$ cat src/rtl/sentinel_pkg.sv
// Shared definitions for the Sentinel Lock key path: FSM states, key constants
// and the hex segment codes used by the gate's status display.
package sentinel_pkg;

  typedef enum logic [2:0] {
    ST_IDLE,
    ST_PRESENT,
    ST_EVAL,
    ST_GRANTED,
    ST_LOCKOUT
  } state_t;

  localparam logic [7:0] AUTH_KEY     = 8'hB6;
  localparam logic [7:0] IDLE_KEY_DEF = 8'h00;

  // Active-high segments ordered {g,f,e,d,c,b,a}.
  function automatic logic [6:0] seg_code(input logic [3:0] nib);
    logic [6:0] seg;
    case (nib)
      4'h0: seg = 7'b0111111;
      4'h1: seg = 7'b0000110;
      4'h2: seg = 7'b1011011;
      4'h3: seg = 7'b1001111;
      4'h4: seg = 7'b1100110;
      4'h5: seg = 7'b1101101;
      4'h6: seg = 7'b1111101;
      4'h7: seg = 7'b0000111;
      4'h8: seg = 7'b1111111;
      4'h9: seg = 7'b1101111;
      4'hA: seg = 7'b1110111;
      4'hB: seg = 7'b1111100;
      4'hC: seg = 7'b0111001;
      4'hD: seg = 7'b1011110;
      4'hE: seg = 7'b1111001;
      default: seg = 7'b1110001;
    endcase
    return seg;
  endfunction

endpackage

$ cat src/rtl/sentinel_debounce.sv
// Bus-wide debouncer: the output follows the input only after it has been
// identical on every bit for DEBOUNCE_CYCLES consecutive clocks.
module sentinel_debounce #(
  parameter int unsigned WIDTH           = 8,
  parameter int unsigned DEBOUNCE_CYCLES = 50000
) (
  input  logic             clk,
  input  logic             rst,
  input  logic [WIDTH-1:0] din,
  output logic [WIDTH-1:0] stable
);

  localparam int unsigned    CNT_W    = $clog2(DEBOUNCE_CYCLES);
  localparam logic [CNT_W-1:0] CNT_LAST = CNT_W'(DEBOUNCE_CYCLES - 1);
  localparam logic [CNT_W-1:0] CNT_ARM  = CNT_W'(DEBOUNCE_CYCLES - 2);

  logic [WIDTH-1:0] cand;
  logic [CNT_W-1:0] cnt;

  // Any bit differing from the candidate restarts the window for the whole bus.
  always_ff @(posedge clk) begin
    if (rst) begin
      cand   <= '0;
      cnt    <= '0;
      stable <= '0;
    end else if (din != cand) begin
      cand <= din;
      cnt  <= '0;
    end else if (cnt != CNT_LAST) begin
      cnt <= cnt + CNT_W'(1);
      if (cnt == CNT_ARM) stable <= cand;
    end
  end

endmodule

$ cat src/rtl/sentinel_key_conditioner.sv
// Conditions raw DIP switches and a commit button into a held key for the
// Sentinel gate, evaluates the gate's verdict and enforces a retry lockout.
module sentinel_key_conditioner
  import sentinel_pkg::*;
#(
  parameter int unsigned DEBOUNCE_CYCLES = 50000,
  parameter int unsigned MAX_FAILS       = 3,
  parameter int unsigned LOCKOUT_CYCLES  = 10000000,
  parameter logic [7:0]  IDLE_KEY        = IDLE_KEY_DEF
) (
  input  logic                               clk,
  input  logic                               rst,
  input  logic                               ena,
  input  logic [7:0]                         sw_in,
  input  logic                               commit_btn,
  input  logic                               auth_ok,
  output logic [7:0]                         key_out,
  output logic                               key_valid,
  output logic                               lockout,
  output logic [$clog2(MAX_FAILS+1)-1:0]     fail_cnt
);

  localparam int unsigned FAIL_W  = $clog2(MAX_FAILS + 1);
  localparam int unsigned TIMER_W = $clog2(LOCKOUT_CYCLES + 1);
  localparam logic [FAIL_W-1:0]  FAIL_LAST  = FAIL_W'(MAX_FAILS - 1);
  localparam logic [FAIL_W-1:0]  FAIL_MAX   = FAIL_W'(MAX_FAILS);
  localparam logic [TIMER_W-1:0] TIMER_LOAD = TIMER_W'(LOCKOUT_CYCLES - 1);

  logic [7:0]         sw_s1, sw_s2, sw_stable;
  logic               btn_s1, btn_s2, btn_stable, btn_prev;
  logic               commit_c;
  logic [TIMER_W-1:0] lock_timer;
  state_t             state;

  // Two-flop synchronisers for the asynchronous switch and button inputs.
  always_ff @(posedge clk) begin
    if (rst) begin
      sw_s1  <= '0;
      sw_s2  <= '0;
      btn_s1 <= 1'b0;
      btn_s2 <= 1'b0;
    end else begin
      sw_s1  <= sw_in;
      sw_s2  <= sw_s1;
      btn_s1 <= commit_btn;
      btn_s2 <= btn_s1;
    end
  end

  sentinel_debounce #(
    .WIDTH           (8),
    .DEBOUNCE_CYCLES (DEBOUNCE_CYCLES)
  ) u_sw_db (
    .clk    (clk),
    .rst    (rst),
    .din    (sw_s2),
    .stable (sw_stable)
  );

  sentinel_debounce #(
    .WIDTH           (1),
    .DEBOUNCE_CYCLES (DEBOUNCE_CYCLES)
  ) u_btn_db (
    .clk    (clk),
    .rst    (rst),
    .din    (btn_s2),
    .stable (btn_stable)
  );

  always_ff @(posedge clk) begin
    if (rst) btn_prev <= 1'b0;
    else     btn_prev <= btn_stable;
  end

  assign commit_c = btn_stable & ~btn_prev;

  // Key presentation / evaluation / lockout sequencer.
  always_ff @(posedge clk) begin
    if (rst) begin
      state      <= ST_IDLE;
      key_out    <= IDLE_KEY;
      key_valid  <= 1'b0;
      lockout    <= 1'b0;
      fail_cnt   <= '0;
      lock_timer <= '0;
    end else begin
      case (state)
        ST_IDLE: begin
          if (ena && commit_c) begin
            key_out   <= sw_stable;
            key_valid <= 1'b1;
            state     <= ST_PRESENT;
          end
        end
        ST_PRESENT: begin
          if (!ena) begin
            key_out   <= IDLE_KEY;
            key_valid <= 1'b0;
            state     <= ST_IDLE;
          end else begin
            state <= ST_EVAL;
          end
        end
        ST_EVAL: begin
          if (!ena) begin
            key_out   <= IDLE_KEY;
            key_valid <= 1'b0;
            state     <= ST_IDLE;
          end else if (auth_ok) begin
            fail_cnt <= '0;
            state    <= ST_GRANTED;
          end else if (fail_cnt < FAIL_LAST) begin
            fail_cnt  <= fail_cnt + FAIL_W'(1);
            key_out   <= IDLE_KEY;
            key_valid <= 1'b0;
            state     <= ST_IDLE;
          end else begin
            fail_cnt   <= FAIL_MAX;
            key_out    <= IDLE_KEY;
            key_valid  <= 1'b0;
            lockout    <= 1'b1;
            lock_timer <= TIMER_LOAD;
            state      <= ST_LOCKOUT;
          end
        end
        ST_GRANTED: begin
          if (!ena || (sw_stable != key_out)) begin
            key_out   <= IDLE_KEY;
            key_valid <= 1'b0;
            state     <= ST_IDLE;
          end
        end
        ST_LOCKOUT: begin
          // ena is deliberately ignored so power cycling cannot shorten the penalty.
          if (lock_timer == '0) begin
            fail_cnt <= '0;
            lockout  <= 1'b0;
            state    <= ST_IDLE;
          end else begin
            lock_timer <= lock_timer - TIMER_W'(1);
          end
        end
        default: begin
          key_out   <= IDLE_KEY;
          key_valid <= 1'b0;
          lockout   <= 1'b0;
          state     <= ST_IDLE;
        end
      endcase
    end
  end

endmodule
$ cat config.mk
export PLATFORM = ihp-sg13g2
export DESIGN_NAME = sentinel_key_conditioner
export DESIGN_NICKNAME = d
export VERILOG_FILES = /design/src/rtl/sentinel_pkg.sv /design/src/rtl/sentinel_debounce.sv /design/src/rtl/sentinel_key_conditioner.sv
export SDC_FILE = /design/constraint.sdc
export NUM_CORES = 1
export LEC_CHECK = 0
export BUFFER_PORTS_ARGS = -buffer_cell sg13g2_buf_1
export CAP_MARGIN = 20
export CORE_MARGIN = 20
export CORE_UTILIZATION = 54
export DETAILED_ROUTE_END_ITERATION = 8
export PLACE_DENSITY = 0.77
export SLEW_MARGIN = 5
export SYNTH_ARGS = -nofsm -noshare
export SYNTH_HDL_FRONTEND = slang
export SYNTH_SLANG_ARGS = --single-unit
$ cat constraint.sdc
create_clock -name clk -period 1.35 [get_ports clk]
set_input_delay 0.27 -clock clk [delete_from_list [all_inputs] [get_ports clk]]
set_output_delay 0.27 -clock clk [all_outputs]
set_load 0.05 [all_outputs]
; After elaboration in Yosys (flattened, before gate mapping)
; Cells that the tools add are included.
[totals]
elab_cells = 99
register_bits = 108
[classes]
n_bitwise = 6
n_reduce_logical = 16
n_mux = 35
n_lt_le_gt_ge = 1
n_eq_ne = 20
addsub = 4
[ops]
columns = op, count
row1 = $mux W24, 4
row2 = $pmux W24 S2, 1
row3 = $mux W8, 5
row4 = $pmux W8 S5, 1
row5 = $add A16 B1 Y16 const B, 2
row6 = $eq A16 B16 Y1 const B, 2
row7 = $ne A16 B16 Y1 const B, 2
row8 = $logic_not A24 Y1, 1
row9 = $sub A24 B1 Y24 const B, 1
row10 = $mux W3, 6
row11 = $ne A2 B2 Y1 const B, 8
row12 = $ne A8 B8 Y1, 2
row13 = $pmux W3 S5, 1
row14 = $reduce_and A5 Y1, 3
row15 = $reduce_and A3 Y1, 4
row16 = $mux W2, 5
row17 = $mux W1, 9
row18 = $eq A3 B2 Y1 const B, 2
row19 = $not A1 Y1, 5
row20 = $pmux W1 S5, 1
row21 = $pmux W2 S2, 1
row22 = $reduce_or A2 Y1, 2
row23 = $eq A3 B1 Y1 const B, 1
row24 = $eq A3 B3 Y1 const B, 1
row25 = 12 further kinds, 12

; Depth between registers and ports, before layout
; Gate-level depths: netlist of the first run.
[logic_depth]
depth_word = 5
ltp_mapped = 8
mapped_depth_nobuf = 6

; Hierarchy
; From an unflattened synthesis of the first run, not the netlist that was laid out.
[hier_totals]
hier_cells = 575
hier_area_um2 = 10104.2
[modules_own_cells]
columns = mod, instances, area_each_um2, cells_each, seq_area_each_um2
row1 = sentinel_key_conditioner, 1, 5484.7, 315, 2841.4
row2 = sentinel_debounce (u_sw_db), 1, 2864.9, 154, 1567.6
row3 = sentinel_debounce (u_btn_db), 1, 1754.5, 106, 881.8

; Worst setup path after synthesis of the first run
; Ideal clock, no wire load.
[synth_timing]
path_type = register to register
from = register lock_timer[14]
to = register fail_cnt[0]
arrival_ns = 1.214
path_stages_with_launch = 9
required_time_ns = 1.228
setup_time_ns = 0.122
period_less_slack_ns = 1.336
slack_ns = 0.014
n_path_buf = 2
path_cell_list = dfrbpq_1 buf_4 nor4_2 nand4_1 or2_2 buf_2 o21ai_1 mux2_1 nor2b_1
[synth_via]
elab_chain_cells = 3
[synth_lines]
columns = element, line_no
row1 = "start, declared", sentinel_key_conditioner.sv:32  ; logic [TIMER_W-1:0] lock_timer;
row2 = "start signal, assigned", sentinel_key_conditioner.sv:140  ; lock_timer <= lock_timer - TIMER_W'(1);
row3 = $logic_not A24 Y1, sentinel_key_conditioner.sv:135  ; if (lock_timer == '0) begin
row4 = $ne A2 B2 Y1 (no line), n/a
row5 = $reduce_and A3 Y1 (no line), n/a
row6 = "end signal, assigned", sentinel_key_conditioner.sv:113  ; fail_cnt <= fail_cnt + FAIL_W'(1);
row7 = "end, declared", sentinel_key_conditioner.sv:20  ; output logic [$clog2(MAX_FAILS+1)-1:0] fail_cnt
; No other way between the ends.
; A chain may end at the register's enable or synchronous reset.

; Worst setup path after layout of the first run
[layout_timing]
from = register lock_timer[2]
to = register lock_timer[15]
[layout_via]
elab_chain_cells = 3
elab_cells_between_ends = 6
cone_classes = add/sub: 1 / eq/ne: 1 / mux: 2 / reduce/logical: 2
[layout_lines]
columns = element, line_no
row1 = $sub A24 B1 Y24 / $logic_not A24 Y1 (equally long branches), "sentinel_key_conditioner.sv:140, sentinel_key_conditioner.sv:135"
row2 = $mux W24 / $ne A2 B2 Y1 (equally long branches), n/a
row3 = $pmux W24 S2 / $reduce_and A5 Y1 (equally long branches), n/a
; Several ways; a longest one is shown, not always the timed one. The select of a mux whose other input is x is not followed.

==> results of run 1 <==
[registers in the layout, indices dropped and copies added (netlist names), 2 cells and up]
register	count
u_sw_db.stable	8
key_out	8
u_btn_db.cnt	16
sw_s2	8
u_sw_db.cnt	16
lock_timer	24
state	3
u_sw_db.cand	8
sw_s1	8
fail_cnt	2
[cells by family (layout without fill, tap and decap cells)]
group | after synthesis | in the layout | synth area share [%]
multiplexers | 13 | 13 | 2.48
XOR/XNOR | 38 | 38 | 5.79
buffers and inverters | 66 | 155 | 4.89
other | 1 | 108 | 0.0762
AO/OA/AOI/OAI | 70 | 70 | 7.27
flip-flops | 108 | 108 | 55.5
AND/OR/NAND/NOR | 249 | 249 | 24.0
[per-stage QoR]
stage	hold slack, ns	worst slack (ns)	setup TNS, ns	util, %
finish	0.0773	0.0453	0	66.5
global route	0.0413	-0.0482	-0.145	66.5
CTS	0.0642	0.00422	0	65.3
detailed placement	0.250	0.0133	0	62.8
global placement	0.249	0.0566	0	62.8
floorplan	0.246	0.0139	0	-
[worst max path at each step]
stage | from | endpoint | depth (start not counted)
after floorplan | lock_timer[14] | fail_cnt[0] | 8
after global placement | lock_timer[14] | fail_cnt[0] | 6
after detailed placement | u_sw_db.cnt[12] | u_sw_db.stable[4] | 7
after CTS | lock_timer[15] | lock_timer[0] | 7
after global routing | lock_timer[2] | lock_timer[15] | 8
final | lock_timer[2] | lock_timer[15] | 8
[Yosys cell counts, types with 3 or more instances]
master	n
a21o_1	7
a21oi_1	23
a221oi_1	4
and2_1	13
and3_1	4
and4_1	3
buf_1	24
buf_2	5
dfrbpq_1	108
inv_1	34
mux2_1	13
nand2_1	38
nand2b_1	15
nand3_1	12
nand4_1	14
nor2_1	46
nor2b_1	44
nor3_1	24
nor3_2	3
nor4_1	20
nor4_2	3
o21ai_1	34
or2_1	3
xnor2_1	17
xor2_1	21
[cells in the final DEF (no fill, tap or decap), drive strengths merged, types with 14 or more instances in the layout]
| cell type | count |
|---|---|
| a21oi | 25 |
| buf | 117 |
| dfrbpq | 108 |
| inv | 38 |
| nand2 | 40 |
| nand2b | 15 |
| nand4 | 14 |
| nor2 | 46 |
| nor2b | 44 |
| nor3 | 27 |
| nor4 | 23 |
| o21ai | 34 |
| tiehi | 108 |
| xnor2 | 17 |
| xor2 | 21 |
[critical path, cell delays in order, from the launching register on]
cell      delay (ns)
dfrbpq_2        0.20
nor3_2          0.12
buf_1           0.11
and2_1          0.13
nand4_1         0.17
buf_2           0.14
o21ai_1         0.10
a21oi_1         0.09
nor3_1          0.11
[final cells by class]
cell class	count	area, µm²	area share (%)
Tie cell	108	784	6.93
Clock buffer	17	392	3.46
Sequential cell	108	5300	46.8
Timing Repair Buffer	100	749	6.62
Inverter	34	185	1.64
Multi-Input combinational cell	370	3890	34.4
Clock inverter	4	21.8	0.192
[layer usage]
metal / GRT usage (%) / part of all wire (%)
Metal5: 0 / 0
Metal4: 0 / 2.4
Metal3: 9.70 / 41
Metal2: 16.3 / 57
[repair_timing]
item	in CTS	in global routing
pin swaps	0	14
cloned	0	0
setup buffers	0	9
hold endpoints to repair	0	0
hold buffers	0	0
resized for setup	1	18
setup endpoints to repair	1	47
[where the power goes]
group          internal, mW  switching (mW)  total (mW)
Combinational        0.0515          0.0952       0.147
Sequential             4.37          0.0139        4.38
Clock                 0.904           0.736        1.64
==> results.tsv, run 1 <==
stage	metric	value	unit
timing	drv_slew	0	
yosys	synth_cell_types	34	
critical_path	crit_required	1.56	ns
detailed_routing	wl_per_cell	18.5	µm
cts	cts_max_level	4	
global_routing	overflow	0	
min_path	holdPathStages	2	
cts	cts-root-buf	buf_4	
timing	hold_viol	0	
yosys	ys_seq_elements	108	
placement	port-buffer-count	24	
cells_and_area	instances_no_fill	741	
cts	cts.path.max_buffers	2	
pwr	p_leak	409	nW
critical_path	cp-start-kind	flop	
yosys	synth_area_leaders	dfrbpq_1 (56%), nor2b_1 (4.2%), nor2_1 (3.5%), o21ai_1 (3.2%), xor2_1 (3.2%)	
floorplanning	start_util	56.0	%
floorplanning	taps	0	
cells_and_area	area_growth	18.8	%
cells_and_area	fillers	826	
detailed_routing	metal2_length	7770	µm
min_path	whs_endpoint	sw_s1[1]	
yosys	syn_avg_cell_area	17.5	µm²
cells_and_area	layout-drive-gt1-share	7.42	%
yosys	synth_top_area_share	55.5	%
yosys	synth_ff_type	dfrbpq_1	
cts	cts_num_sinks	108	
min_path	min_from	sw_in[1]	
cts	cts.clk_slew.worst_paths	0.04	ns
flow_run	cap_violations	0	
cells_and_area	diodes	0	
timing	slew-limit-headroom	88.7	%
timing	min_period_over_period	96.6	%
timing	rsz0062_at_grt	yes	
floorplanning	num_rows	34	
pwr	p_per_area	545	nW/µm²
pwr	ir_worst_vdd	10.5	mV
yosys	syn_inst	545	
cts	cts_made_buffers	17	
yosys	syn_area	9530	µm²
placement	place_inst	711	
placement	gp_congestion	0.496	
global_routing	grt_max_degree	17	
critical_path	reg2reg_slack	0.05	ns
timing	finalSetupViolCount	0	
cts	cts_tree	done	
floorplanning	die_w	173	µm
status	status	complete, but fails checks	
critical_path	worst-endpoint-arrival	1.51	ns
cells_and_area	nets	752	
yosys	synth_top_area_cell	dfrbpq_1	
global_routing	grt_first_pass_wirelength	22700	µm
floorplanning	die_y	173	µm
detailed_routing	wl_metal3	5620	µm
timing	fmax	766	MHz
timing	fanout_violations	1	
placement	dpl.hpwl	10400	µm
global_routing	grt_usage	6.31	%
yosys	yosys_warnings	1	
cells_and_area	postLayoutCellArea	11300	µm²
detailed_routing	routed_wl	13700	µm
detailed_routing	first_pass_iters	4	
critical_path	path_class	flop to flop	
floorplanning	core_area	17000	µm²
floorplanning	die_area	29900	µm²
detailed_routing	num_vias	3959	
critical_path	r2r_end	lock_timer[15]	
detailed_routing	dr.first_iter.drc_count	191	
global_routing	antenna_found_initial	0	
yosys	yosysSeqAreaShare	55.5	%
detailed_routing	drc	0	
critical_path	crit_path_max_fanout	5	
pwr	total_power	6.17	mW
detailed_routing	post_drt_via_cell_ratio	5.34	
detailed_routing	wl_metal4	329	µm
global_routing	grt_pass1_vias	3986	
timing	finalCriticalPeriod	1.30	ns
timing	worst_pin_slew	0.284	ns
critical_path	r2r-start	lock_timer[2]	
min_path	hold_class	input port to flop	
detailed_routing	antenna_left	0	
floorplanning	ios	25	
status	violations	fanout limit	
critical_path	rr_worst_depth	8	
cts	clock_latency	0.34	ns
critical_path	end_kind	flop	
timing	fin_skew	0.00544	ns
placement	dpl_cell_area	10700	µm²
Power figures use the tool's default switching activity.
==> inputs of run 2 (changes only) <==
BUFFER_PORTS_ARGS = default   (was -buffer_cell sg13g2_buf_1)
CORE_UTILIZATION = 56   (was 54)
DONT_BUFFER_PORTS = 1   (was default)
PLACE_DENSITY = 0.78   (was 0.77)
==> run 2 against run 1 <==
Against the previous run: first-iteration DRC count increased by 23%; cell count down 2.3%; critical path type unchanged; largest power group unchanged; highest routed layer unchanged; the run ends with hold timing, fanout limit, setup timing unresolved; register-to-register slack got worse by 0.05 ns; non-clock buffer count fell by 17; via count unchanged; flip-flop and latch count stayed put; cell area shrank 0.19%.
==> results.tsv, run 2 (synthesis results as in run 1) <==
stage	metric	value	unit	change
placement	gp_congestion	0.469		-5.5%
cts	cts.clk_slew.worst_paths	0.04	ns	about the same
timing	tns	-0.000406	ns	-0.000406 ns
cells_and_area	top_register	lock_timer		
cts	cts_max_level	4		unchanged
status	status	complete, but fails checks		
floorplanning	core_area	16200	µm²	-4.7%
critical_path	worst-endpoint-arrival	1.57	ns	+0.06 ns
cts	cts.path.max_buffers	2		unchanged
global_routing	grt_pass1_vias	3991		+0.13%
min_path	hold_class	input port to flop		
cells_and_area	area_growth	18.5	%	
global_routing	grt_first_pass_wirelength	23300	µm	+2.8%
detailed_routing	routed_wl	14000	µm	+2.0%
cts	cts_tree	done		
cts	clock_latency	0.33	ns	about the same
cells_and_area	postLayoutCellArea	11300	µm²	-0.19%
detailed_routing	drc	0		unchanged
timing	fmax	741	MHz	-3.4%
global_routing	grt_usage	6.84	%	+0.53 points
critical_path	cp-start-kind	flop		
cells_and_area	final_cell_mix	tiehi (108), dfrbpq_1 (105), buf_1 (60), nor2_1 (46), nor2b_1 (44)		
critical_path	crit_path_max_fanout	5		unchanged
critical_path	path_class	flop to flop		
timing	fanout_violations	1		unchanged
floorplanning	die_area	29100	µm²	-2.8%
detailed_routing	wl_per_cell	19.3	µm	+4.4%
cells_and_area	instances_no_fill	724		-2.3%
detailed_routing	num_vias	3959		unchanged
cts	cts-root-buf	buf_4		
cells_and_area	fillers	725		-12%
detailed_routing	antenna_left	0		unchanged
floorplanning	die_y	170	µm	-1.4%
global_routing	overflow	0		unchanged
pwr	ir_worst_vdd	7.12	mV	-32%
timing	finalSetupViolCount	1		+1
cts	cts_made_buffers	17		unchanged
cts	cts_num_sinks	108		unchanged
placement	dpl_cell_area	10500	µm²	-2.1%
cells_and_area	diodes	0		unchanged
timing	rsz0062_at_grt	yes		
placement	place_inst	680		-4.4%
cells_and_area	layout-drive-gt1-share	8.15	%	+0.73 points
cells_and_area	biggestRegsByFlops	lock_timer: 24 flops, u_btn_db.cnt: 16 flops, u_sw_db.cnt: 16 flops		
floorplanning	ios	25		unchanged
timing	finalCriticalPeriod	1.35	ns	+0.0457 ns
cells_and_area	largest_reg_flops	24		unchanged
timing	slew-limit-headroom	88.5	%	-0.15 points
timing	min_period_over_period	100	%	+3.4 points
pwr	p_per_area	543	nW/µm²	-0.29%
cells_and_area	final_core_util	69.6	%	+3.1 points
critical_path	end_kind	flop		
floorplanning	start_util	58.7	%	+2.8 points
global_routing	antenna_found_initial	0		unchanged
global_routing	grt_max_degree	66		+49
cells_and_area	nets	735		-2.3%
placement	port-buffer-count	0		-100%
floorplanning	num_rows	33		-2.9%
timing	fin_skew	0.00314	ns	-0.00230 ns
cells_and_area	seqCellArea	5300	µm²	unchanged
floorplanning	die_w	170	µm	-1.4%
critical_path	crit_required	1.57	ns	about the same
pwr	p_leak	372	nW	-9.0%
timing	drv_slew	0		unchanged
timing	setup_slack	-0.000406	ns	-0.0457 ns
detailed_routing	dr.first_iter.drc_count	234		+23%
pwr	total_power	6.14	mW	-0.48%
timing	hold_viol	2		+2
flow_run	cap_violations	0		unchanged
timing	worst_pin_slew	0.288	ns	+0.00385 ns
cells_and_area	final_common_cell	tiehi		
timing	hold_ws	-0.00261	ns	-0.0799 ns
detailed_routing	first_pass_iters	4		unchanged
cells_and_area	multi_input_area	3890	µm²	about the same
placement	dpl.hpwl	10400	µm	about the same
floorplanning	taps	0		unchanged
detailed_routing	post_drt_via_cell_ratio	5.47		+2.3%
status	violations	hold timing, fanout limit, setup timing		
==> run 2: cell type report <==
type                    count  share of cell area (%)
clock inverters             4                   0.193
tie cells                 108                    6.94
flip-flops and latches    108                    46.9
inverters                  34                    1.64
repair buffers             83                    6.42
multi-input cells         370                    34.5
clock buffers              17                    3.47
==> run 2: stage by stage <==
stage               hold slack, ns  setup slack (ns)
floorplan                    0.246            0.0139
global placement             0.250            0.0628
detailed placement           0.252            0.0226
CTS                      0.0000333            0.0127
global route              -0.00526           -0.0640
finish                    -0.00261         -0.000406
==> run 2: path summary, 6_finish.rpt <==
kind                      start        endpoint  slack [ns]  cells past startpoint
setup / recovery  lock_timer[5]  lock_timer[17]     -0.0004                     10
hold / removal              rst        state[0]      -0.003                      1
setup reg to reg  lock_timer[5]  lock_timer[17]     -0.0004                     10
hold reg to reg          btn_s1          btn_s2        0.26                      1
==> run 2: report_power, final <==
| part | switching [mW] | internal (mW) |
|---|---|---|
| Combinational | 0.0763 | 0.0561 |
| Sequential | 0.0148 | 4.37 |
| Clock | 0.720 | 0.903 |
| Total | 0.811 | 5.33 |
==> run 2: repair_timing <==
action                     4_1_cts  5_1_grt
pin swaps                        0       15
gates resized for setup          1       21
setup buffers                    0       14
hold endpoints to repair         0       10
setup endpoints to repair        1       42
hold buffers                     0        9
cloned                           0        0
==> run 2: metal layers <==
metal,GRT usage (%),up-vias,wire [µm]
Metal1,-,2160,-
Metal2,18.7,1730,8100
Metal3,9.71,69,5540
Metal4,0,0,350
Metal5,0,-,0
==> run 2: worst max-delay path: stages, from the launching register on <==
cell and delay (ns):
dfrbpq_1 0.21, nor3_2 0.11, buf_1 0.10, nand4_1 0.09, buf_2 0.12, o21ai_1 0.14, buf_2 0.13, nand2_2 0.06
buf_4 0.10, o21ai_1 0.04, a21o_1 0.13
==> inputs of run 3 (changes only) <==
HOLD_SLACK_MARGIN = 0.02   (was default)
PLACE_DENSITY = 0.8   (was 0.78)
==> run 3 against run 2 <==
Against the previous run: the flow finishes with violations (hold timing, fanout limit); sequential share of layout area down 0.87 points; die area stayed put; worst hold slack lost 0.0081 ns; cell area grew 2.0%; core utilization up 1.4 points; worst setup slack improved by 0.036 ns; via count increased by 0.66%; wire length rose by 3.0%; critical path depth fell by 3; clock-buffer cell count unchanged; non-clock buffer count increased by 12; clock power is essentially flat; highest routed layer unchanged.
==> results.tsv, run 3 (synthesis results as in run 1) <==
stage	metric	value	unit	change
cts	cts-root-buf	buf_4		
cts	cts_num_sinks	108		unchanged
timing	fin_skew	0.00901	ns	+0.00587 ns
cts	clock_latency	0.34	ns	about the same
detailed_routing	metal2_length	8540	µm	+5.4%
timing	fmax	761	MHz	+2.8%
pwr	p_sw_share	13.4	%	+0.21 points
pwr	ir_worst_vdd	12.4	mV	+74%
cts	cts.path.max_buffers	2		unchanged
global_routing	overflow	0		unchanged
detailed_routing	first_pass_iters	4		unchanged
cells_and_area	nets	747		+1.6%
timing	finalCriticalPeriod	1.31	ns	-0.0363 ns
pwr	pwr-share-seq	70.9	%	-0.5 points
timing	hold_viol	4		+2
detailed_routing	drc	0		unchanged
cells_and_area	biggestRegsByFlops	lock_timer: 24 flops, u_btn_db.cnt: 16 flops, u_sw_db.cnt: 16 flops		
detailed_routing	num_vias	3985		+0.66%
detailed_routing	wl_metal3	5440	µm	-1.8%
global_routing	grt_usage	6.80	%	-0.041 points
detailed_routing	antenna_left	0		unchanged
status	violations	hold timing, fanout limit		
global_routing	grt_max_degree	66		unchanged
floorplanning	taps	0		unchanged
status	status	complete, but fails checks		
min_path	whs_endpoint	lock_timer[12]		
timing	slew-limit-headroom	88.9	%	+0.42 points
floorplanning	start_util	58.7	%	unchanged
cells_and_area	instances_no_fill	736		+1.7%
detailed_routing	wl_per_cell	19.6	µm	+1.3%
global_routing	antenna_found_initial	0		unchanged
critical_path	path_class	flop to flop		
cells_and_area	postLayoutCellArea	11500	µm²	+2.0%
detailed_routing	routed_wl	14400	µm	+3.0%
floorplanning	die_area	29100	µm²	unchanged
placement	dpl_cell_area	10400	µm²	-0.45%
cells_and_area	largest_reg_flops	24		unchanged
critical_path	reg2reg_slack	0.04	ns	+0.04 ns
detailed_routing	dr.first_iter.drc_count	206		-12%
detailed_routing	wl_metal4	435	µm	+24%
cells_and_area	diodes	0		unchanged
timing	worst_pin_slew	0.277	ns	-0.0105 ns
critical_path	cp-start-kind	flop		
cells_and_area	top_register	lock_timer		
cts	cts.clk_slew.worst_paths	0.04	ns	about the same
pwr	pwr-share-clk	26.5	%	about the same
cells_and_area	final_common_cell	tiehi		
timing	finalSetupViolCount	0		-1
pwr	switching_power	829	µW	+2.2%
pwr	p_comb_share	2.5	%	+0.3 points
timing	fanout_violations	1		unchanged
critical_path	r2r_end	lock_timer[14]		
pwr	internal-power	5.35	mW	+0.40%
cts	cts_max_level	4		unchanged
critical_path	rr_worst_depth	7		-3
floorplanning	ios	25		unchanged
pwr	total_power	6.18	mW	+0.64%
timing	drv_slew	0		unchanged
cells_and_area	layout-drive-gt1-share	7.47	%	-0.68 points
pwr	p_leak	359	nW	-3.6%
timing	rsz0062_at_grt	yes		
critical_path	r2r-start	lock_timer[15]		
floorplanning	die_w	170	µm	unchanged
placement	gp_congestion	0.464		-1.1%
cells_and_area	final_cell_mix	tiehi (108), dfrbpq_1 (103), buf_1 (56), nor2_1 (46), nor2b_1 (44)		
flow_run	cap_violations	0		unchanged
timing	min_period_over_period	97.3	%	-2.7 points
detailed_routing	post_drt_via_cell_ratio	5.41		-0.98%
critical_path	crit_required	1.58	ns	about the same
global_routing	grt_first_pass_wirelength	23100	µm	-1.2%
cells_and_area	area_growth	20.9	%	
pwr	p_per_area	536	nW/µm²	-1.3%
floorplanning	core_area	16200	µm²	unchanged
cts	cts_tree	done		
cts	cts_made_buffers	17		unchanged
timing	hold_ws	-0.0108	ns	-0.00815 ns
global_routing	grt_pass1_vias	4015		+0.60%
critical_path	end_kind	flop		
min_path	hold_class	input port to flop		
floorplanning	num_rows	33		unchanged
critical_path	crit_path_max_fanout	5		unchanged
timing	tns	0	ns	+0.000406 ns
placement	port-buffer-count	0		unchanged
placement	dpl.hpwl	10200	µm	-2.2%
min_path	min_from	rst		
critical_path	worst-endpoint-arrival	1.54	ns	-0.03 ns
floorplanning	die_y	170	µm	unchanged
min_path	holdPathStages	1		unchanged
placement	place_inst	674		-0.88%
-- run 3: how the worst max path moves through the flow --
stage / cells after the start / slack [ns] / from / endpoint
finish: 7 / 0.04 / lock_timer[15] / lock_timer[14]
global route: 7 / -0.07 / lock_timer[15] / lock_timer[14]
global placement: 7 / 0.01 / u_sw_db.stable[4] / key_out[4]
floorplan: 8 / 0.01 / lock_timer[14] / fail_cnt[0]
detailed placement: 7 / -0.04 / u_sw_db.stable[4] / key_out[7]
CTS: 7 / 0.0004 / u_sw_db.stable[3] / key_out[7]
-- run 3: what timing repair did --
| item | CTS | global route |
|---|---|---|
| setup buffers | 0 | 12 |
| endpoints found under the hold margin | 34 | 27 |
| setup endpoints to repair | 10 | 46 |
| hold buffers | 21 | 8 |
| pin swaps | 1 | 13 |
| resized for setup | 2 | 17 |
-- run 3: power groups by stage --
stage / logic, mW / registers [mW] / clock network [mW]
2_1_floorplan: 0.105 / 4.43 / 0
3_3_place_gp: 0.105 / 4.43 / 0
3_5_place_dp: 0.108 / 4.43 / 0
4_1_cts: 0.138 / 4.38 / 1.67
5_1_grt: 0.174 / 4.38 / 1.80
6_report: 0.156 / 4.38 / 1.64
-- run 3: routing by layer --
layer   track usage [%]  share of wire, %  up-vias
Metal1                -                 -     2179
Metal2             18.5                59     1737
Metal3             9.71                38       69
Metal4                0               3.0        0
Metal5                0                 0        -
-- run 3: metrics by stage --
step / hold slack (ns) / util, % / setup slack, ns
2_1_floorplan: 0.246 / - / 0.0139
3_3_place_gp: 0.247 / 64.3 / 0.0142
3_5_place_dp: 0.248 / 64.3 / -0.0376
4_1_cts: -0.00171 / 69.1 / 0.000422
5_1_grt: -0.0269 / 71.0 / -0.0714
6_report: -0.0108 / 71.0 / 0.0359
-- run 3: area by class of cell --
cell class | count | area (µm²)
Sequential cell | 108 | 5300
Fill cell | 732 | 4710
Multi-Input combinational cell | 370 | 3850
Timing Repair Buffer | 95 | 982
Tie cell | 108 | 784
Clock buffer | 17 | 392
Inverter | 34 | 187
Clock inverter | 4 | 21.8
-- run 3: critical path: stages (launching register included) --
cell	delay, ns
dfrbpq_2	0.19
nor4_2	0.16
nand4_1	0.12
buf_2	0.12
nor4_1	0.22
a21oi_2	0.17
and2_1	0.11
mux2_1	0.11
